## src/rtl/prf_read_arbiter_pkg.sv

```systemverilog
// Shared definitions for the PRF read arbiter.
// Holds the default configuration (requester count, operands per read group,
// PRN width) and the stage-A register struct that carries one granted
// operand-read bundle from the grant cycle into the PRF read cycle.
package prf_read_arbiter_pkg;

  localparam int unsigned PKG_NUM_REQ      = 4;
  localparam int unsigned PKG_MAX_OPERANDS = 3;
  localparam int unsigned PKG_PRN_BITS     = 6;
  localparam int unsigned PKG_ID_BITS      = $clog2(PKG_NUM_REQ);
  localparam int unsigned OP_BITS          = 64;

  // Stage-A register contents. Field widths follow the package configuration,
  // so an instance of the arbiter has to keep its parameters at these values.
  typedef struct packed {
    logic                                             valid;
    logic [PKG_ID_BITS-1:0]                           id;
    logic [PKG_MAX_OPERANDS-1:0]                      enable;
    logic [PKG_MAX_OPERANDS-1:0][PKG_PRN_BITS-1:0]    prn;
  } stage_a_t;

endpackage

```

## src/rtl/prf_read_arbiter_rr_arbiter.sv

```systemverilog
// Round-robin arbiter core.
// Searches the request vector starting at ptr, wrapping from N-1 back to 0,
// and returns the first active requester.
// Ports:
//   req   - request vector, one bit per requester
//   ptr   - index where the search starts (highest priority this cycle)
//   grant - one-hot grant, all zero when no request is active
//   idx   - binary index of the granted requester (0 when none)
//   any   - at least one request is active
module prf_read_arbiter_rr_arbiter #(
  parameter int unsigned N  = 4,
  parameter int unsigned IW = $clog2(N)
) (
  input  logic [N-1:0]  req,
  input  logic [IW-1:0] ptr,
  output logic [N-1:0]  grant,
  output logic [IW-1:0] idx,
  output logic          any
);

  logic [IW-1:0] cand;

  // Priority search from ptr; N is a power of two so IW-bit addition wraps.
  always_comb begin
    cand  = '0;
    idx   = '0;
    any   = 1'b0;
    grant = '0;
    for (int k = 0; k < int'(N); k++) begin
      cand = ptr + IW'(k);
      if (!any && req[cand]) begin
        any = 1'b1;
        idx = cand;
      end else begin
        any = any;
      end
    end
    if (any) begin
      grant[idx] = 1'b1;
    end else begin
      grant = '0;
    end
  end

endmodule

```

## src/rtl/prf_read_arbiter.sv

```systemverilog
// Shared PRF read-port arbiter.
// Each cycle picks at most one issue-queue requester round-robin, registers
// its operand read enables/PRNs onto the PRF read ports (stage A, t+1), then
// registers the returned PRF data as an operand bundle (stage B, t+2).
// Ports:
//   clk, rst_n       - clock, asynchronous active-low reset
//   flush            - squash in-flight reads, no grant this cycle
//   stall            - block new grants; in-flight reads still complete
//   req_valid        - per-requester ready instruction
//   req_ready        - per-requester grant (combinational)
//   req_enable/prn   - per-requester, per-operand read enable and source PRN
//   prf_read_enable  - registered PRF read enables
//   prf_read_prn     - registered PRF read addresses
//   prf_op           - PRF read data, valid in the same cycle as prf_read_*
//   rsp_valid/id/op  - single-cycle operand bundle with owning requester id
module prf_read_arbiter
  import prf_read_arbiter_pkg::*;
#(
  parameter int unsigned NUM_REQ      = PKG_NUM_REQ,
  parameter int unsigned MAX_OPERANDS = PKG_MAX_OPERANDS,
  parameter int unsigned PRN_BITS     = PKG_PRN_BITS,
  parameter int unsigned ID_BITS      = $clog2(NUM_REQ)
) (
  input  logic                                      clk,
  input  logic                                      rst_n,
  input  logic                                      flush,
  input  logic                                      stall,
  input  logic [NUM_REQ-1:0]                        req_valid,
  output logic [NUM_REQ-1:0]                        req_ready,
  input  logic [NUM_REQ-1:0][MAX_OPERANDS-1:0]      req_enable,
  input  logic [NUM_REQ-1:0][MAX_OPERANDS-1:0][PRN_BITS-1:0] req_prn,
  output logic [MAX_OPERANDS-1:0]                   prf_read_enable,
  output logic [MAX_OPERANDS-1:0][PRN_BITS-1:0]     prf_read_prn,
  input  logic [MAX_OPERANDS-1:0][OP_BITS-1:0]      prf_op,
  output logic                                      rsp_valid,
  output logic [ID_BITS-1:0]                        rsp_id,
  output logic [MAX_OPERANDS-1:0][OP_BITS-1:0]      rsp_op
);

  logic [NUM_REQ-1:0]                    arb_grant;
  logic [ID_BITS-1:0]                    arb_idx;
  logic                                  arb_any;
  logic                                  transfer;
  logic [ID_BITS-1:0]                    rr_ptr_q, rr_ptr_d;
  stage_a_t                              a_q, a_d;
  logic                                  rsp_valid_q, rsp_valid_d;
  logic [ID_BITS-1:0]                    rsp_id_q, rsp_id_d;
  logic [MAX_OPERANDS-1:0][OP_BITS-1:0]  rsp_op_q, rsp_op_d;

  prf_read_arbiter_rr_arbiter #(
    .N  (NUM_REQ),
    .IW (ID_BITS)
  ) u_rr_arbiter (
    .req   (req_valid),
    .ptr   (rr_ptr_q),
    .grant (arb_grant),
    .idx   (arb_idx),
    .any   (arb_any)
  );

  // Grant gating: reset, flush and stall all suppress the grant.
  always_comb begin
    if (rst_n && !flush && !stall) begin
      req_ready = arb_grant;
      transfer  = arb_any;
    end else begin
      req_ready = '0;
      transfer  = 1'b0;
    end
  end

  // Pointer moves just past the winner only when a transfer happens.
  always_comb begin
    if (transfer) begin
      rr_ptr_d = arb_idx + ID_BITS'(1);
    end else begin
      rr_ptr_d = rr_ptr_q;
    end
  end

  // Stage A capture; idle cycles (including flush) drive zero read ports.
  always_comb begin
    a_d = '0;
    if (transfer) begin
      a_d.valid  = 1'b1;
      a_d.id     = arb_idx;
      a_d.enable = req_enable[arb_idx];
      a_d.prn    = req_prn[arb_idx];
    end else begin
      a_d = '0;
    end
  end

  // Stage B capture of PRF data; flush kills the bundle currently in stage A.
  always_comb begin
    rsp_valid_d = 1'b0;
    rsp_id_d    = '0;
    rsp_op_d    = '0;
    if (!flush) begin
      rsp_valid_d = a_q.valid;
      rsp_id_d    = a_q.id;
      for (int j = 0; j < int'(MAX_OPERANDS); j++) begin
        rsp_op_d[j] = a_q.enable[j] ? prf_op[j] : 64'h0;
      end
    end else begin
      rsp_valid_d = 1'b0;
    end
  end

  // State registers.
  always_ff @(posedge clk or negedge rst_n) begin
    if (!rst_n) begin
      rr_ptr_q    <= '0;
      a_q         <= '0;
      rsp_valid_q <= 1'b0;
      rsp_id_q    <= '0;
      rsp_op_q    <= '0;
    end else begin
      rr_ptr_q    <= rr_ptr_d;
      a_q         <= a_d;
      rsp_valid_q <= rsp_valid_d;
      rsp_id_q    <= rsp_id_d;
      rsp_op_q    <= rsp_op_d;
    end
  end

  assign prf_read_enable = a_q.enable;
  assign prf_read_prn    = a_q.prn;
  assign rsp_valid       = rsp_valid_q;
  assign rsp_id          = rsp_id_q;
  assign rsp_op          = rsp_op_q;

endmodule

```

## config.mk

```make
export PLATFORM = ihp-sg13g2
export DESIGN_NAME = prf_read_arbiter
export DESIGN_NICKNAME = d
export VERILOG_FILES = /design/src/rtl/prf_read_arbiter_pkg.sv /design/src/rtl/prf_read_arbiter_rr_arbiter.sv /design/src/rtl/prf_read_arbiter.sv
export SDC_FILE = /design/constraint.sdc
export NUM_CORES = 1
export LEC_CHECK = 0
export BUFFER_PORTS_ARGS = -buffer_cell sg13g2_buf_2
export CAP_MARGIN = 25
export CORE_MARGIN = 24
export CORE_UTILIZATION = 30
export CTS_BUF_LIST = sg13g2_buf_2
export DETAILED_ROUTE_END_ITERATION = 16
export PLACE_DENSITY_LB_ADDON = 0.25
export RECOVER_POWER = 50
export SYNTH_ARGS = -nofsm -noshare
export SYNTH_HDL_FRONTEND = slang
export SYNTH_SLANG_ARGS = --single-unit
```

## constraint.sdc

```tcl
create_clock -name clk -period 3.6 [get_ports clk]
set_clock_uncertainty 0.05 [all_clocks]
set_input_delay 0.72 -clock clk [delete_from_list [all_inputs] [get_ports clk]]
set_output_delay 0.72 -clock clk [all_outputs]
set_load 0.01 [all_outputs]
```

Yosys cells after proc, flatten, opt, wreduce, memory -nomap -nowiden:

Index checks and enable logic that the tools add are counted.
Widths: inputs -> output; s select.

* bits in registers: 221
* input port bits: 284

* add/subtract/negate cells: 4
* $lt $le $gt $ge: 6
* mux-type cells: 32
* reduce and logical (&&, ||, !) cells: 11

Operators by type and width (count)
* $mux 192: 1
* $mux 64: 3
* $bmux 18 s2: 1
* $mux 24: 1
* $mux 18: 1
* $lt 2x3->1 const B: 5
* $mux 1: 11
* $mux 2: 5
* $bmux 1 s2: 4
* $mux 4: 2
* $bmux 3 s2: 1
* $logic_and 1x1->1: 6
* $logic_not 1->1: 5
* $add 2x1->2 const B: 2
* $add 2x2->2 const B: 2
* $mux 3: 1
* $demux 1 s2: 1
* $ge 2x1->1 const B: 1

Logic depth before layout (Yosys ltp):

Gate-level depths: netlist of the first run.

* depth after elaboration: 18
* depth in mapped cells: 8

Modules after synthesis:

Synthesis of the first run repeated with hierarchy kept, for this count alone.

* cells, all modules: 558
* area total of the unflattened synthesis: 14511.6 µm²

Modules (own cells, without submodules)
* prf_read_arbiter: times used 1, cells an instance 526, area an instance 14199.5 µm²
* prf_read_arbiter_rr_arbiter: times used 1, cells an instance 32, area an instance 312.1 µm²

Least setup slack after synthesis of the first run:

Ideal clock, no wire load.

* path kind: input -> output
* start point: input req_valid[3]
* end point: output req_ready[1]
* data arrival time: 1426 ps
* data required time: 2830 ps
* slack: 1404 ps
* cell stages on the path: 8
* cells stage by stage: nand2b_1 > a221oi_1 > or2_1 > buf_4 > buf_16 > buf_16 > nand3_1 > inv_1

* word-level cells in the longest chain between the ends: 18
* elaborated cells on any way between the ends: 29

Ends and longest elaborated chain
* from (decl): line prf_read_arbiter.sv:28 `input logic [NUM_REQ-1:0] req_valid,`
* $bmux 1 s2: line prf_read_arbiter_rr_arbiter.sv:31 `if (!any && req[cand]) begin`
* $mux 1 (not written as such): line prf_read_arbiter_rr_arbiter.sv:31
* $mux 1: line prf_read_arbiter_rr_arbiter.sv:31
* $logic_not 1->1: line prf_read_arbiter_rr_arbiter.sv:31
* $logic_and 1x1->1: line prf_read_arbiter_rr_arbiter.sv:31
* $mux 1: line prf_read_arbiter_rr_arbiter.sv:31
* $logic_not 1->1: line prf_read_arbiter_rr_arbiter.sv:31
* $logic_and 1x1->1: line prf_read_arbiter_rr_arbiter.sv:31
* [2 not listed]
* $logic_and 1x1->1: line prf_read_arbiter_rr_arbiter.sv:31
* $mux 2: line prf_read_arbiter_rr_arbiter.sv:31
* $lt 2x3->1 (not written as such) or $ge 2x1->1 (tied branches): line prf_read_arbiter_rr_arbiter.sv:39 `grant[idx] = 1'b1;`
* $logic_and 1x1->1 (not written as such): line prf_read_arbiter_rr_arbiter.sv:39
* $mux 1 (not written as such): line prf_read_arbiter_rr_arbiter.sv:39
* $demux 1 s2: line prf_read_arbiter_rr_arbiter.sv:39
* $mux 4 *: line prf_read_arbiter_rr_arbiter.sv:38 `if (any) begin`
* $mux 4 *: line prf_read_arbiter.sv:63 `if (rst_n && !flush && !stall) begin`
* to (decl): line prf_read_arbiter.sv:29 `output logic [NUM_REQ-1:0] req_ready,`

Every way passes the cells marked *; elsewhere a longest branch is shown, timed or not. The select of a mux whose other input is x is not followed.

Worst setup path in the final report of the first run:

Ends and elaborated chain as after synthesis.

==> metrics.md, run 1 <==
| Metric | Value |
|---|---|
| Status | `completed` |
| Pwr per Cell Area | `242 mW/mm²` |
| Sequential area share after synthesis | `72.7%` |
| Routed len/inst | `36.7 µm` |
| Cell area after synthesis | `0.0149 mm²` |
| CP Capture Type | `output port` |
| Vias in the first global route | `7205` |
| Remaining antenna violation count | `0` |
| Max-cap violations | `0` |
| Die X-Extent | `271 µm` |
| DP Area | `0.0194 mm²` |
| Crit-path most repeated cell | `buf_2` |
| Post-synthesis net count | `around 900` |
| Layout cell share with drive strength beyond 1 | `45.4%` |
| Worst path cell trace | `buf_2, nand2b_1, a221oi_1, or2_1, buf_1, nand3_1, inv_1, buf_2` |
| CP Launch Type | `primary input` |
| Reg2Reg Setup Slack | `1790 ps` |
| Clk buf depth | `3` |
| Place WS | `1210 ps` |
| DR pass1 iterations | `4` |
| CTS tree | `done` |
| Part of the power in registers | `70.3%` |
| Max Slew Vio Count | `0` |
| DPL Wire Length | `39200 µm` |
| FF-to-FF Start | `rr_ptr_q[1]` |
| Critical Setup Path Class | `in -> out` |
| Max Freq | `416 MHz` |
| Tmin final | `around 2400 ps` |
| Critical path startpoint | `req_valid[3]` |
| Gates resized, CTS repair | `0` |
| Top cells by area, synth | `dfrbpq_1 73%, and2_1 12%, nand4_1 7.7%, buf_1 2.2%, buf_16 1.2%` |
| Yosys top cell by area | `dfrbpq_1` |
| Num CTS Buffers | `61` |
| Core box area | `0.0488 mm²` |
| Logic gate share of total power | `9.3%` |
| Leak pwr | `between 1500 and 2000 nW` |
| Hold_ws | `roughly 210 ps` |
| Slew @ Worst Pin | `387 ps` |
| Fillcell total | `around 3000` |
| Register area | `0.0108 mm²` |
| R2R depth | `9` |
| Max stage delay on crit path | `160 ps` |
| RSZ-0062 raised after global routing | `false` |
| Area growth from synthesis to layout | `35.5%` |
| Tightest Hold Check Type | `reg -> reg` |
| Clock latency on the worst-skew pair | `430 ps` |
| Post-placement cell count | `1165` |
| Max-slew headroom | `84.6%` |
| Initial DRC Count | `310` |
| Multi-input logic area | `between 0.003 and 0.004 mm²` |
| Crit share post-route | `66.7%` |
| Design area | `0.0202 mm²` |
| Slowest-stage cell, CP | `a221oi_1` |
| Avg Inst Size Synth | `23.6 µm²` |
| Final setup vio count | `0` |
| DRT Wirelength | `between 40000 and 50000 µm` |
| Sw Pwr | `about 0.9 mW` |
| Clock transition at path regs | `around 50 ps` |
| Fin Setup TNS | `0 ps` |
| CTS Root Cell | `buf_2` |
| GR Overflow Total | `0` |
| Initial antenna violation count | `1` |
| Port Buf Inserts | `503` |
| Row Count | `a little under 60` |
| FF+latch count, synth | `221` |
| Postcts setup bufs | `0` |
| Tapcell Cnt | `0` |
| Share of the synthesized area in the top cell type | `between 70% and 80%` |
| All-Layer GR Usage | `around 8%` |
| Worst vdd ir | `about 1.7 mV` |
| CTS sink cnt | `221` |
| Worst setup margin | `1200 ps` |
| Distinct cell type count after synthesis | `25` |
| Synth warnings | `1` |
| N_diodes | `0` |
| Clk pwr share | `20.3%` |
| CP Data Arrival Time | `about 1600 ps` |
| Max-fanout violation count | `0` |
| Starting Density | `30.5%` |
| Hold-fix buffers, CTS | `0` |
| Fin cells | `1263` |
| Drt drc | `0` |
| Worst Setup EP | `req_ready[1]` |
| Switching share of total power | `18.2%` |
| Via Count | `6816` |
| Critical Path Fanout Max | `7` |
| Die Area | `0.0733 mm²` |
| Net count, final | `1512` |
| Vert. Die Dim | `271 µm` |
| Via density per instance | `5.40` |
| First-pass GRT wire length | `~63000 µm` |
| Largest net degree at the start of global routing | `9` |
| Critical path data required time | `2830 ps` |
| GP Congestion | `0.670` |
| Pint | `3.99 mW` |
| I/O pins | `around 500` |
| Hold Fails Final Rpt | `0` |
| Post-synthesis cell count | `630` |
| Crit Reg-Reg Endpoint | `prf_read_prn[6]` |
| H-Tree Depth | `3` |
## cell type report
cell class,instances,share of cell area [%]
sequential,221,53.7
timing repair buffer,609,26.4
multi-input combinational,332,15.9
clock buffer,65,2.92
clock inverter,33,0.945
inverter,3,0.0810
## power groups by stage
stage | registers, mW | clock network, mW | logic [mW]
2_1_floorplan | 3.50 | 0 | 0.258
3_3_place_gp | 3.49 | 0 | 0.452
3_5_place_dp | 3.49 | 0 | 0.451
4_1_cts | 3.43 | 1.01 | 0.452
5_1_grt | 3.43 | 1.12 | 0.494
6_report | 3.43 | 0.992 | 0.455
## per-stage QoR
| stage | total power [mW] | utilization [%] |
|---|---|---|
| after global placement | 3.94 | 39.7 |
| after CTS | 4.89 | 41.3 |
| final | 4.88 | 41.3 |
| after floorplan | 3.75 | - |
| after detailed placement | 3.94 | 39.7 |
| after global routing | 5.05 | 41.3 |
## synthesized netlist by cell type (all sizes together)
cell type  number
a21oi           2
a221oi          1
and2          193
buf            74
dfrbpq        221
inv             3
mux2            1
nand2           2
nand2b          3
nand3           1
nand3b          2
nand4         105
nor2           10
nor2b           7
nor3            2
o21ai           1
or2             2
## logic make-up (layout without fill, tap and decap cells)
| logic type | Yosys count | in the layout | synth area share, % |
|---|---|---|---|
| AOI/OAI and AO/OA | 4 | 4 | 0.317 |
| muxes | 1 | 1 | 0.122 |
| and+or+nand+nor | 327 | 327 | 21.2 |
| DFF | 221 | 221 | 72.7 |
| buffers and inverters | 77 | 710 | 5.63 |
## how the worst min path moves through the flow
stage | startpoint | to | slack, ps | cells past startpoint
CTS | a_q[21] | rsp_id[0] | 210 | 1
detailed placement | a_q[21] | rsp_id[0] | 200 | 1
finish | a_q[21] | rsp_id[0] | 210 | 1
global placement | a_q[21] | rsp_id[0] | 200 | 1
floorplan | a_q[21] | rsp_id[0] | 200 | 1
global route | a_q[21] | rsp_id[0] | 220 | 1
## per-layer routing
metal | vias up | wire length [µm] | global-route usage [%]
Metal5 | - | 174 | 0.0943
Metal4 | 10 | 868 | 0.0118
Metal3 | 145 | 24000 | 14.7
Metal2 | 3167 | 21300 | 17.2
Metal1 | 3494 | - | -
## worst max-delay path: cells and delay by family
kind / cells / cell delay, ps
AO/OA/AOI/OAI: 1 / 160
buffers and inverters: 4 / 370
AND/OR/NAND/NOR: 3 / 360
## registers in the layout (all words and copies together), names as in the netlist
| register | cells |
|---|---|
| a_q | 3 |
| prf_read_prn | 18 |
| rr_ptr_q | 2 |
| rsp_id | 2 |
| rsp_valid | 1 |
| prf_read_enable | 3 |
| rsp_op | 192 |
## placed cells by master, fill, tap and decap left out, types with 3 or more instances in the layout
| cell | count |
|---|---|
| inv_1 | 30 |
| buf_1 | 108 |
| inv_2 | 6 |
| and2_1 | 193 |
| dfrbpq_1 | 221 |
| nand4_1 | 105 |
| nor2b_1 | 7 |
| buf_2 | 566 |
| nand2b_1 | 3 |
| nor2_1 | 9 |
Power figures use the tool's default switching activity.
==> run 2: changes to the inputs <==
Clock period 3.6 ns to 1.93 ns, I/O delays scaled along.
==> metrics.md, run 2 (synthesized netlist as in run 1, its figures left out) <==
| Metric | Value |
|---|---|
| H-Tree Depth | `3 (unchanged)` |
| Max-fanout violation count | `0 (unchanged)` |
| DR pass1 iterations | `5 (+1)` |
| CP Launch Type | `flop` |
| Tot Pwr | `9.45 mW (+94%)` |
| All-Layer GR Usage | `8.52% (+0.55 points)` |
| Register area | `0.0108 mm² (about the same)` |
| Metal2 wire length | `25900 µm (+21%)` |
| Most frequent cells in the layout | `571 x buf_2, 219 x dfrbpq_1, 193 x and2_1, 193 x dlygate4sd3_1, 114 x buf_1` |
| GR Overflow Total | `0 (unchanged)` |
| N_diodes | `0 (unchanged)` |
| DPL Wire Length | `40400 µm (+3.1%)` |
| First-pass GRT wire length | `67400 µm (+7.8%)` |
| Metal4 Routed Length | `975 µm (+12%)` |
| Tightest Hold Check Type | `in -> reg` |
| Row Count | `58 (unchanged)` |
| CTS tree | `done` |
| Hold Fails Final Rpt | `0 (unchanged)` |
| Area growth from synthesis to layout | `58.1%` |
| Via density per instance | `5.31 (-1.6%)` |
| Initial DRC Count | `546 (+76%)` |
| Critical Setup Path Class | `reg -> out` |
| CTS sink cnt | `221 (unchanged)` |
| Num CTS Buffers | `61 (unchanged)` |
| Routed Metal3 length | `25700 µm (+7.1%)` |
| Die X-Extent | `271 µm (unchanged)` |
| Core box area | `0.0488 mm² (unchanged)` |
| Routed len/inst | `35.8 µm (-2.6%)` |
| Critical path data required time | `1490 ps (-1340 ps)` |
| Cell family with most CP delay | `flip-flops` |
| Slew @ Worst Pin | `330 ps (-56.6 ps)` |
| Max reg flops | `192 (unchanged)` |
| Max Slew Vio Count | `0 (unchanged)` |
| CP Data Arrival Time | `1370 ps (-260 ps)` |
| CTS Root Cell | `buf_2` |
| Vert. Die Dim | `271 µm (unchanged)` |
| Critical Path Fanout Max | `6 (-1)` |
| Max stage delay on crit path | `230 ps (+70 ps)` |
| Fin cells | `1473 (+17%)` |
| Max-cap violations | `0 (unchanged)` |
| Slowest-stage cell, CP | `dfrbpq_2` |
| Clk buf depth | `3 (unchanged)` |
| Worst vdd ir | `3.18 mV (+91%)` |
| Final setup vio count | `0 (unchanged)` |
| Via Count | `7824 (+15%)` |
| Vias in the first global route | `7779 (+8.0%)` |
| Net count, final | `1721 (+14%)` |
| Most common cell after layout, fill and taps aside | `buf_2` |
| Largest net degree at the start of global routing | `9 (unchanged)` |
| Max-slew headroom | `86.8% (+2.3 points)` |
| Worst path cell trace | `mux2_1, o21ai_1, nor2_2, buf_8, nor3_2, buf_2` |
| Max Freq | `555 MHz` |
| Remaining antenna violation count | `0 (unchanged)` |
| RSZ-0062 raised after global routing | `true` |
| Clock latency on the worst-skew pair | `450 ps (+20 ps)` |
| Die Area | `0.0733 mm² (unchanged)` |
| Fin Setup TNS | `0 ps (unchanged)` |
| Tmin final | `1800 ps` |
| Design area | `0.0235 mm² (+17%)` |
| GP Congestion | `0.682 (+1.7%)` |
| I/O pins | `504 (unchanged)` |
| Multi-input logic area | `0.00323 mm² (+0.51%)` |
| DR top layer | `Metal5` |
| Post-placement cell count | `1178 (+1.1%)` |
| Port Buf Inserts | `503 (unchanged)` |
| Leak pwr | `1770 nW (-6.6%)` |
| Worst path bufs/invs | `2 (-2)` |
| Starting Density | `30.5% (unchanged)` |
| Clock transition at path regs | `70 ps (+20 ps)` |
| Drt drc | `0 (unchanged)` |
| Initial antenna violation count | `1 (unchanged)` |
| DRT Wirelength | `52700 µm (+14%)` |
| Pwr per Cell Area | `402 mW/mm² (+66%)` |
| DP Area | `0.0196 mm² (+0.87%)` |
| Layout cell share with drive strength beyond 1 | `40.0% (-5.5 points)` |
| Status | `completed` |
| CP Capture Type | `output port` |
| Fillcell total | `2748 (-9.1%)` |
| Tapcell Cnt | `0 (unchanged)` |
| Crit share post-route | `93.4%` |
[run 2: changes by cell type in the layout (fill, tap and decap cells not counted), sizes merged]
cell         before  now
dlygate4sd3       0  193
buf             674  690
inv              36   37
[run 2: worst reg2reg max path, stage by stage (launching register included)]
cell	delay, ps
dfrbpq_2	220
buf_1	80
a221oi_1	170
or2_2	170
buf_1	80
buf_1	160
buf_1	200
nand4_1	160
nand4_1	70
[run 2: per-stage QoR]
step	hold WS (ps)	worst slack (ps)	utilization (%)
global route	14.2	-20.6	48.2
floorplan	196	402	-
CTS	0.119	13.2	44.5
global placement	198	333	40.1
detailed placement	198	293	40.1
finish	97.2	127	48.2
[run 2: cell type report]
class	instances	area share (%)
multi-input combinational	332	13.7
timing repair buffer	818	36.8
inverter	3	0.0694
clock buffer	65	2.51
clock inverter	34	0.833
sequential	221	46.0
[run 2: path summary, 6_finish.rpt]
kind	start	to	slack, ps	cells past startpoint
setup reg to reg	rr_ptr_q[1]	prf_read_prn[15]	450	8
setup / recovery	rr_ptr_q[1]	req_ready[2]	130	6
max in group asynchronous	rst_n	rsp_op[26]	740	5
hold reg to reg	a_q[23]	rsp_valid	210	1
hold / removal	req_prn[17]	prf_read_prn[17]	100	3
min in group asynchronous	rst_n	rr_ptr_q[0]	280	2
[run 2: metal layers]
| metal | vias up | GRT usage [%] |
|---|---|---|
| Metal5 | - | 0 |
| Metal4 | 14 | 0.0590 |
| Metal3 | 191 | 15.6 |
| Metal2 | 3704 | 18.6 |
| Metal1 | 3915 | - |
[run 2: timing repair]
item | 4_1_cts | 5_1_grt
resized for setup | 0 | 7
hold buffers | 85 | 108
setup buffers | 0 | 3
setup endpoints to repair | 0 | 4
hold endpoints to repair | 85 | 110
[run 2: where the power goes]
part           internal, mW  switching (mW)  total, mW
clock                 0.716            1.17       1.89
sequential             6.36          0.0380       6.40
combinational         0.608           0.558       1.17
total                  7.69            1.76       9.45
==> run 3: changes to the inputs <==
Settings changed: ABC_AREA set to 1.
==> metrics.md, run 3 <==
| Metric | Value |
|---|---|
| Fin Setup TNS | `-223 ps (-223 ps)` |
| Die X-Extent | `276 µm (+2.1%)` |
| Tmin final | `2050 ps (+245 ps)` |
| Sequential area share after synthesis | `69.1% (-3.6 points)` |
| GP Congestion | `0.643 (-5.6%)` |
| DPL Wire Length | `40900 µm (+1.1%)` |
| Worst setup margin | `-118 ps (-245 ps)` |
| Vert. Die Dim | `276 µm (+2.1%)` |
| All-Layer GR Usage | `8.00% (-0.52 points)` |
| Slew @ Worst Pin | `258 ps (-72.5 ps)` |
| First-pass GRT wire length | `66500 µm (-1.4%)` |
| Max Slew Vio Count | `0 (unchanged)` |
| Max-fanout violation count | `0 (unchanged)` |
| Synth warnings | `1 (unchanged)` |
| Critical Path Fanout Max | `8 (+2)` |
| Max-slew headroom | `89.7% (+2.9 points)` |
| Largest net degree at the start of global routing | `9 (unchanged)` |
| Post-synthesis net count | `1017 (+11%)` |
| Via density per instance | `5.07 (-4.5%)` |
| Sw Pwr | `3.73 mW (+110%)` |
| Failing checks | `negative setup slack` |
| Critical Setup Path Class | `reg -> reg` |
| R2R depth | `24 (+16)` |
| Yosys top cell by area | `dfrbpq_1` |
| Distinct cell type count after synthesis | `22 (-12%)` |
| Cell area after synthesis | `0.0157 mm² (+5.2%)` |
| Pint | `9.29 mW (+21%)` |
| Logic gate share of total power | `33.7% (+21 points)` |
| CP Data Arrival Time | `2290 ps (+920 ps)` |
| Switching share of total power | `28.6% (+10 points)` |
| Part of the power in registers | `51.7% (-16 points)` |
| DRT Wirelength | `53300 µm (+1.1%)` |
| Crit share post-route | `106% (+13 points)` |
| Status | `finished, violations left` |
| Max reg flops | `192 (unchanged)` |
| CP Launch Type | `flop` |
| I/O pins | `504 (unchanged)` |
| H-Tree Depth | `3 (unchanged)` |
| Min-Delay Path Depth | `2 (-1)` |
| CTS tree | `done` |
| FF-to-FF Start | `rr_ptr_q[0]` |
| Fin cells | `1598 (+8.5%)` |
| Synth cell count leaders | `221 x dfrbpq_1, 196 x nor2b_1, 67 x nand3_1, 59 x nand2_1, 49 x nand2_2` |
| Clk buf depth | `3 (unchanged)` |
| Leak pwr | `1830 nW (+3.5%)` |
| Top cells by area, synth | `dfrbpq_1 69%, nor2b_1 11%, nand3_1 3.9%, nand2_2 3.4%, nand2_1 2.7%` |
| DR pass1 iterations | `4 (-1)` |
| Routed len/inst | `33.3 µm (-6.8%)` |
| Min-Delay Endpoint | `rsp_op[18]` |
| Max-cap violations | `0 (unchanged)` |
| Initial DRC Count | `427 (-22%)` |
| CTS sink cnt | `221 (unchanged)` |
| Clock transition at path regs | `60 ps (about the same)` |
| Num CTS Buffers | `62 (+1.6%)` |
| Layout cell share with drive strength beyond 1 | `44.5% (+4.5 points)` |
| Row Count | `59 (+1.7%)` |
| Critical path data required time | `2170 ps (+680 ps)` |
| Die Area | `0.0764 mm² (+4.3%)` |
| Clk pwr share | `14.5% (-5.4 points)` |
| Post-Route Utilization | `48.2% (+0.049 points)` |
| Remaining antenna violation count | `0 (unchanged)` |
| Avg Inst Size Synth | `21.4 µm² (-9.6%)` |
| Max Freq | `488 MHz (-12%)` |
| Starting Density | `30.8% (+0.31 points)` |
| Initial antenna violation count | `0 (-1)` |
| CTS Root Cell | `buf_2` |
| Tightest Hold Check Type | `in -> reg` |
| Drt drc | `0 (unchanged)` |
| Core box area | `0.0508 mm² (+4.1%)` |
| Net count, final | `1847 (+7.3%)` |
| Most common cell after layout, fill and taps aside | `buf_2` |
| Most common cell in the netlist | `dfrbpq_1` |
| Hold Fails Final Rpt | `0 (unchanged)` |
| Area growth from synthesis to layout | `56.7%` |
| Reg2Reg Setup Slack | `-120 ps (-570 ps)` |
| Hold_sp | `prf_op[18]` |
| Post-synthesis cell count | `733 (+16%)` |
| Share of the synthesized area in the top cell type | `69.1% (-3.6 points)` |
| GR Overflow Total | `0 (unchanged)` |
| CP Capture Type | `flop` |
| FF+latch count, synth | `221 (unchanged)` |
| Most frequent cells in the layout | `574 x buf_2, 219 x dfrbpq_1, 196 x nor2b_1, 182 x dlygate4sd3_1, 132 x buf_1` |
| Crit Reg-Reg Endpoint | `rr_ptr_q[1]` |
| Final setup vio count | `5 (+5)` |
| Primary FF master, synth | `dfrbpq_1` |
| Hold_ws | `75.0 ps (-22.2 ps)` |
| Vias in the first global route | `7647 (-1.7%)` |
| Worst vdd ir | `10.8 mV (+240%)` |
| Clock latency on the worst-skew pair | `430 ps (-20 ps)` |
| N_diodes | `0 (unchanged)` |
| Tapcell Cnt | `0 (unchanged)` |
| RSZ-0062 raised after global routing | `true` |
| Port Buf Inserts | `503 (unchanged)` |
| Post-placement cell count | `1282 (+8.8%)` |
| Pwr per Cell Area | `531 mW/mm² (+32%)` |
| Via Count | `8108 (+3.6%)` |
==> run 3: worst max path at each step <==
stage                     depth (start not counted)               to          from  slack [ps]
after floorplan                                  11     req_ready[0]  req_valid[1]         310
after detailed placement                          6        rsp_op[0]         rst_n         120
final                                            24      rr_ptr_q[1]   rr_ptr_q[0]        -120
after global placement                           14  prf_read_prn[7]  req_valid[1]         160
after CTS                                        12     req_ready[3]   rr_ptr_q[0]         -30
after global routing                             24      rr_ptr_q[1]   rr_ptr_q[0]        -250
==> run 3: what timing repair did <==
action	in CTS	in global routing
endpoints found under the hold margin	0	184
endpoints found under the setup margin	4	5
gates resized for setup	25	7
setup buffers	23	13
gates cloned	0	0
pin swaps	14	17
hold buffers	0	182
==> run 3: routing by layer <==
metal	up-vias	wire length, µm	track usage [%]
Metal1	4138	-	-
Metal2	3837	27700	18.1
Metal3	129	24900	14.2
Metal4	4	648	0.0672
Metal5	-	48	0
==> run 3: metrics by stage <==
| stage | power [mW] | area (µm²) | setup slack (ps) |
|---|---|---|---|
| 4_1_cts | 12.6 | 21500 | -31.6 |
| 5_1_grt | 13.7 | 24500 | -247 |
| 6_report | 13.0 | 24500 | -118 |
| 3_5_place_dp | 10.4 | 20400 | 124 |
| 2_1_floorplan | 9.66 | 15700 | 313 |
| 3_3_place_gp | 10.4 | 20400 | 158 |
==> run 3: kinds of logic (layout without fill, tap and decap cells) <==
kind of cell / after synthesis / count (layout) / synth area share [%]
AND/OR/NAND/NOR: 432 / 432 / 25.6
flip-flops: 221 / 221 / 69.1
buffers and inverters: 74 / 939 / 4.81
AO/OA/AOI/OAI: 4 / 4 / 0.232
XOR/XNOR: 2 / 2 / 0.185
==> run 3: area by class of cell <==
type | instances | area (µm²)
clock buffer | 65 | 590
multi-input combinational | 438 | 4180
clock inverter | 34 | 205
fill | 2940 | 26300
timing repair buffer | 828 | 8650
inverter | 12 | 78.0
sequential | 221 | 10800
==> run 3: critical path, cell delays in order, from the launching register on <==
cell and delay (ps):
dfrbpq_2 220, buf_8 100, inv_8 30, nand2_1 40
nand2_2 60, nand2_1 80, nand2_2 80, buf_1 90
nor3_2 100, nor2_2 90, nand2_2 50, buf_1 70
buf_1 80, buf_1 90, buf_1 70, buf_1 60
buf_1 60, buf_1 60, buf_1 60, buf_1 60
buf_1 70, buf_1 60, buf_1 60, nand3_1 70
o21ai_1 40
==> run 3: power by group through the flow <==
stage / clock [mW] / sequential, mW / combinational, mW
final: 1.89 / 6.74 / 4.39
after global routing: 2.15 / 6.74 / 4.80
after CTS: 1.92 / 6.73 / 3.92
after detailed placement: 0 / 6.84 / 3.58
after global placement: 0 / 6.84 / 3.58
after floorplan: 0 / 6.87 / 2.79
